## config.mk

```make
export PLATFORM = asap7
export DESIGN_NAME = affine_stream_engine
export DESIGN_NICKNAME = d
export VERILOG_FILES = /design/src/rtl/affine_stream_engine.sv
export SDC_FILE = /design/constraint.sdc
export NUM_CORES = 2
export LEC_CHECK = 0
export ABC_AREA = 1
export BUFFER_PORTS_ARGS = -buffer_cell BUFx2_ASAP7_75t_R
export CAP_MARGIN = 30
export CORE_MARGIN = 2
export CORE_UTILIZATION = 55
export CORNER = WC
export DETAILED_ROUTE_END_ITERATION = 6
export PLACE_DENSITY = 0.74
export SETUP_SLACK_MARGIN = 5.0
export SLEW_MARGIN = 40
export SYNTH_ARGS = -nofsm -noshare
export SYNTH_HDL_FRONTEND = slang
export SYNTH_SLANG_ARGS = --single-unit
```

## constraint.sdc

```tcl
# times in ps, capacitances in fF
create_clock -name clk -period 2890 [get_ports clk]
set_input_delay 433.5 -clock clk [delete_from_list [all_inputs] [get_ports clk]]
set_output_delay 433.5 -clock clk [all_outputs]
set_load 1 [all_outputs]
```

## src/rtl/affine_stream_engine.sv

```systemverilog
// Affine point-stream engine: (x',y') = M*(x,y) >>> FRAC + (tx,ty)
// through one shared signed MAC, with an output FIFO and level irq.
module affine_stream_engine #(
  parameter int W         = 32,
  parameter int FRAC      = 16,
  parameter int OUT_DEPTH = 4,
  parameter int CNT_W     = $clog2(OUT_DEPTH+1)
) (
  input  logic             clk,
  input  logic             rst_n,
  input  logic             enable,
  input  logic             sat_en,
  input  logic             flush,
  input  logic [W-1:0]     coef_a,
  input  logic [W-1:0]     coef_b,
  input  logic [W-1:0]     coef_d,
  input  logic [W-1:0]     coef_e,
  input  logic [W-1:0]     tx,
  input  logic [W-1:0]     ty,
  input  logic             in_valid,
  output logic             in_ready,
  input  logic [W-1:0]     in_x,
  input  logic [W-1:0]     in_y,
  output logic             out_valid,
  input  logic             out_ready,
  output logic [W-1:0]     out_x,
  output logic [W-1:0]     out_y,
  output logic [CNT_W-1:0] out_level,
  input  logic [CNT_W-1:0] irq_thresh,
  output logic             irq,
  output logic             busy,
  output logic             ovf,
  input  logic             clr_ovf
);

  localparam int AW = 2*W + 1;
  localparam int SW = 2*W + 2;
  localparam int PW = $clog2(OUT_DEPTH);

  typedef enum logic [2:0] {
    S_IDLE, S_M0, S_M1, S_M2, S_M3, S_WR
  } state_t;

  state_t r_state;
  state_t w_nxt;

  logic r_live;

  logic [W-1:0] r_a, r_b, r_d, r_e;
  logic [W-1:0] r_x, r_y, r_tx, r_ty;
  logic [W-1:0] r_rx;
  logic signed [AW-1:0] r_acc;

  logic [W-1:0] r_fx [OUT_DEPTH];
  logic [W-1:0] r_fy [OUT_DEPTH];
  logic [PW-1:0] r_wp, r_rp;
  logic [CNT_W-1:0] r_level;

  logic w_acc, w_push, w_pop;
  logic signed [W-1:0]    w_mc, w_mv;
  logic signed [2*W-1:0]  w_prod;
  logic signed [AW-1:0]   w_prod_x;
  logic signed [AW-1:0]   w_sh;
  logic [W-1:0]           w_t;
  logic [SW-1:0]          w_s;
  logic [SW-W:0]          w_hi;
  logic                   w_of;
  logic [W-1:0]           w_sat;
  logic [W-1:0]           w_fmt;
  logic                   w_fmt_en;

  // Held low through reset and the first clock so in_ready reads 0 in reset.
  always_ff @(posedge clk or negedge rst_n) begin
    if (!rst_n) r_live <= 1'b0;
    else        r_live <= 1'b1;
  end

  assign in_ready = r_live & (r_state == S_IDLE) & enable & ~flush &
                    (r_level < CNT_W'(OUT_DEPTH));
  assign w_acc    = in_valid & in_ready;
  assign busy     = (r_state != S_IDLE);

  always_ff @(posedge clk or negedge rst_n) begin
    if (!rst_n) r_state <= S_IDLE;
    else        r_state <= w_nxt;
  end

  always_comb begin
    w_nxt = r_state;
    unique case (r_state)
      S_IDLE:  if (w_acc) w_nxt = S_M0;
      S_M0:    w_nxt = S_M1;
      S_M1:    w_nxt = S_M2;
      S_M2:    w_nxt = S_M3;
      S_M3:    w_nxt = S_WR;
      S_WR:    w_nxt = S_IDLE;
      default: w_nxt = S_IDLE;
    endcase
    if (flush) w_nxt = S_IDLE;
  end

  always_comb begin
    w_mc = '0;
    w_mv = '0;
    unique case (r_state)
      S_M0:    begin w_mc = r_a; w_mv = r_x; end
      S_M1:    begin w_mc = r_b; w_mv = r_y; end
      S_M2:    begin w_mc = r_d; w_mv = r_x; end
      S_M3:    begin w_mc = r_e; w_mv = r_y; end
      default: begin w_mc = '0;  w_mv = '0;  end
    endcase
  end

  assign w_prod   = w_mc * w_mv;
  assign w_prod_x = {w_prod[2*W-1], w_prod};

  // Shared formatter: tx during M2, ty during WR.
  assign w_t   = (r_state == S_M2) ? r_tx : r_ty;
  assign w_sh  = r_acc >>> FRAC;
  assign w_s   = {w_sh[AW-1], w_sh} + {{(SW-W){w_t[W-1]}}, w_t};
  assign w_hi  = w_s[SW-1:W-1];
  assign w_of  = ~((&w_hi) | ~(|w_hi));
  assign w_sat = w_s[SW-1] ? {1'b1, {(W-1){1'b0}}}
                           : {1'b0, {(W-1){1'b1}}};
  assign w_fmt = (w_of & sat_en) ? w_sat : w_s[W-1:0];
  assign w_fmt_en = ((r_state == S_M2) | (r_state == S_WR)) & ~flush;

  always_ff @(posedge clk or negedge rst_n) begin
    if (!rst_n) begin
      r_a  <= '0;
      r_b  <= '0;
      r_d  <= '0;
      r_e  <= '0;
      r_x  <= '0;
      r_y  <= '0;
      r_tx <= '0;
      r_ty <= '0;
    end else if (w_acc) begin
      r_a  <= coef_a;
      r_b  <= coef_b;
      r_d  <= coef_d;
      r_e  <= coef_e;
      r_x  <= in_x;
      r_y  <= in_y;
      r_tx <= tx;
      r_ty <= ty;
    end
  end

  always_ff @(posedge clk or negedge rst_n) begin
    if (!rst_n) begin
      r_acc <= '0;
      r_rx  <= '0;
    end else begin
      unique case (r_state)
        S_M0: r_acc <= w_prod_x;
        S_M1: r_acc <= r_acc + w_prod_x;
        S_M2: begin
          r_rx  <= w_fmt;
          r_acc <= w_prod_x;
        end
        S_M3: r_acc <= r_acc + w_prod_x;
        default: r_acc <= r_acc;
      endcase
    end
  end

  always_ff @(posedge clk or negedge rst_n) begin
    if (!rst_n)                 ovf <= 1'b0;
    else if (w_fmt_en & w_of)   ovf <= 1'b1;
    else if (clr_ovf)           ovf <= 1'b0;
  end

  assign w_push = (r_state == S_WR) & ~flush;
  assign w_pop  = out_valid & out_ready & ~flush;

  always_ff @(posedge clk) begin
    if (w_push) begin
      r_fx[r_wp] <= r_rx;
      r_fy[r_wp] <= w_fmt;
    end
  end

  always_ff @(posedge clk or negedge rst_n) begin
    if (!rst_n) begin
      r_wp    <= '0;
      r_rp    <= '0;
      r_level <= '0;
    end else if (flush) begin
      r_wp    <= '0;
      r_rp    <= '0;
      r_level <= '0;
    end else begin
      if (w_push) r_wp <= r_wp + PW'(1);
      if (w_pop)  r_rp <= r_rp + PW'(1);
      unique case ({w_push, w_pop})
        2'b10:   r_level <= r_level + CNT_W'(1);
        2'b01:   r_level <= r_level - CNT_W'(1);
        default: r_level <= r_level;
      endcase
    end
  end

  assign out_valid = (r_level != '0);
  assign out_level = r_level;
  assign out_x     = out_valid ? r_fx[r_rp] : '0;
  assign out_y     = out_valid ? r_fy[r_rp] : '0;
  assign irq       = (irq_thresh != '0) & (r_level >= irq_thresh);

endmodule

```

==> results.ini <==
[finish]
multi_input_area_um2=740
reg_top3=r_fx (128), r_fy (128), r_acc (65)
drive_above_1_share_pct=22.2
antenna_cells=0
num-nets-final=11500
seqCellArea_um2=213
area_growth_pct=6.67
instances_no_fill=10600
nFillCells=10100

[clock_tree]
ctsHoldBuffers=0
clk_pin_slew_ps=23
clock_latency_ps=127
cts_setup_buffers=0
ctsRootBufferMaster=BUFx16f
cts_max_level=2
cts.repair.resized=0
cts_tree=done
cts_buffer_depth=3
clock-sinks=621
numCtsBuffers=37

[die]
die_w_um=48.5
dieHeight_um=48.5
initial_core_util_pct=55.3
ios=339
rows=164
die_area_um2=2350
core_um2=1970

[timing]
max_freq_ghz=0.388
report.final.slew_viol_count=0
skew_ps=16.6
tightest_slew_ps=208
post-route-period-util_pct=89.2
rsz0062_at_grt=false
hold_viol_final=0
slew_headroom_pct=35.0
setup_viol=0
setup_tns_ps=0
hold_ws_ps=89.4
min_period_ps=2577
fin_ws_ps=313

[global_routing]
overflow=0
globalRouteTotalUtil_pct=14.3
grt_max_degree=100
grt_pass1_wl_um=42800
grt_pass1_vias=75000

[drt]
vias=80800
drc_errors=0
drt_iter0_drc=2132
finalWirelength_um=28400
via_per_inst=7.59
drt-wirelength-per-cell_um=2.67
ant_nets=0
dr.pass1.iters=4

[setup_path]
required_ps=2981
critPathKind=reg2reg
path_common_cell=INVx1
slowest_stage=FAx1
cp.arrival_ps=2668
worstSetupEndpointType=flip-flop
worstSetupStartpointType=flip-flop
crit_fanout=35
cp_slowest_stage_delay_ps=142

[hold_path]
min_path_type=reg2reg

[placed_design]
dpl.cell_count=10500
io_buffer_count=338
dp_hpwl_um=23200
pre_cts_ws_ps=351
gp_congestion=0.658

[logic_synthesis]
synthCells=9681
synthArstFlopShare_pct=58.8
ys.flop_type=DFFASRHQNx1
ys_types=43
seq_area_frac_synth_pct=19.6
synth_area_per_cell_um2=0.112
synth_warnings=1
syn-cell-area_um2=1090
ys_seq_elements=621

[status]
status=finished clean

[job]
max-cap-violations=0

-- placed cells by master, fill, tap and decap left out, types with 7 or more instances in the layout --
master | synthesis | routed
FAx1 | 1028 | 1028
INVx1 | 2295 | 2275
OAI21x1 | 289 | 289
BUFx12f | 1 | 9
BUFx3 | 9 | 45
AO221x1 | 37 | 31
NOR3x1 | 14 | 14
BUFx12 | 0 | 7
NAND2x2 | 10 | 11
TIEHIx1 | 1 | 366
NAND2x1 | 803 | 802
NOR2x1 | 863 | 863
AO32x1 | 66 | 54
AO32x2 | 0 | 12
AOI21x1 | 431 | 431
XOR2x2 | 352 | 352
DFFHQNx1 | 256 | 256
OA21x2 | 250 | 250
BUFx5 | 0 | 18
MAJx2 | 21 | 21
XNOR2x2 | 65 | 65
BUFx6f | 2 | 39
BUFx16f | 0 | 25
INVx2 | 4 | 23
NAND3x1 | 42 | 42
AND3x1 | 173 | 173
OA22x2 | 49 | 49
BUFx24 | 0 | 38
INVx3 | 1 | 8
AOI22x1 | 12 | 12
OAI22x1 | 12 | 12
AND2x2 | 793 | 793
OR2x2 | 12 | 12
BUFx4 | 1 | 9
OR3x1 | 24 | 24
DFFASRHQNx1 | 365 | 365
AO21x1 | 910 | 909
BUFx2 | 464 | 448
-- final timing paths --
check	from	endpoint	slack, ps	depth (start not counted)
max reg2reg	r_state[0]	r_acc[64]	313	44
min	r_acc[18]	r_acc[18]	89	1
max in group asynchronous	rst_n	r_a[24]	2045	7
min in group asynchronous	rst_n	r_rx[1]	333	2
max	r_state[0]	r_acc[64]	313	44
min reg2reg	r_acc[18]	r_acc[18]	89	1
-- synth_stat cells, types with 66 or more instances --
cell	instances	area share (%)
OAI21x1	289	3.1
AND2x2	793	6.4
AO32x1	66	0.71
OA21x2	250	2.3
NOR2x1	863	6.9
AOI21x1	431	4.6
XOR2x2	352	5.2
DFFHQNx1	256	6.9
NAND2x1	803	6.5
AO21x1	910	7.3
FAx1	1028	19
INVx1	2295	9.2
DFFASRHQNx1	365	13
AND3x1	173	1.4
BUFx2	464	3.1
-- metal layers --
| metal | vias to the layer above | GRT usage, % | wire [um] |
|---|---|---|---|
| M2 | 45300 | 31.2 | 8360 |
| M7 | - | 0.228 | 54 |
| M6 | 14 | 0.189 | 61 |
| M4 | 712 | 5.32 | 4740 |
| M3 | 7094 | 30.3 | 14300 |
| M5 | 46 | 2.61 | 893 |
| M1 | 27600 | - | - |
-- critical path: cells and delay by family, from the launching register on --
kind / cells / cell delay (ps)
buffers and inverters: 13 / 726
adder cells (fa/ha/maj): 8 / 658
AO/OA/AOI/OAI: 12 / 554
AND/OR/NAND/NOR: 10 / 345
flip-flops: 1 / 141
XOR/XNOR: 1 / 71
-- logic make-up (layout without fill, tap and decap cells) --
kind of cell             Yosys count  in the layout  synth area share (%)
buffers and inverters           2779           2969                  12.5
AND/OR/NAND/NOR                 2745           2745                  22.5
AO/OA/AOI/OAI                   2068           2068                  19.7
adder cells (fa/ha/maj)         1049           1049                  19.5
flip-flops                       621            621                  19.6
XOR/XNOR                         418            418                  6.16
other                              1            366               0.00402
-- metrics by stage --
| stage | util [%] | area [um^2] |
|---|---|---|
| global route | 59.0 | 1160 |
| CTS | 58.4 | 1150 |
| floorplan | - | 1100 |
| detailed placement | 57.4 | 1130 |
| global placement | 56.9 | 1120 |
| finish | 59.0 | 1160 |
-- area by class of cell --
| class | instances | area share, % |
|---|---|---|
| Multi-Input combinational cell | 6280 | 63.7 |
| Sequential cell | 621 | 18.3 |
| Inverter | 2302 | 8.71 |
| Timing Repair Buffer | 600 | 5.00 |
| Clock buffer | 49 | 1.54 |
| Tie cell | 366 | 1.38 |
| Tap cell | 411 | 1.03 |
| Clock inverter | 18 | 0.277 |
Power is left out: the tool's default activity adds up to more than one toggle a clock period on the data nets, which glitch-free logic cannot reach.
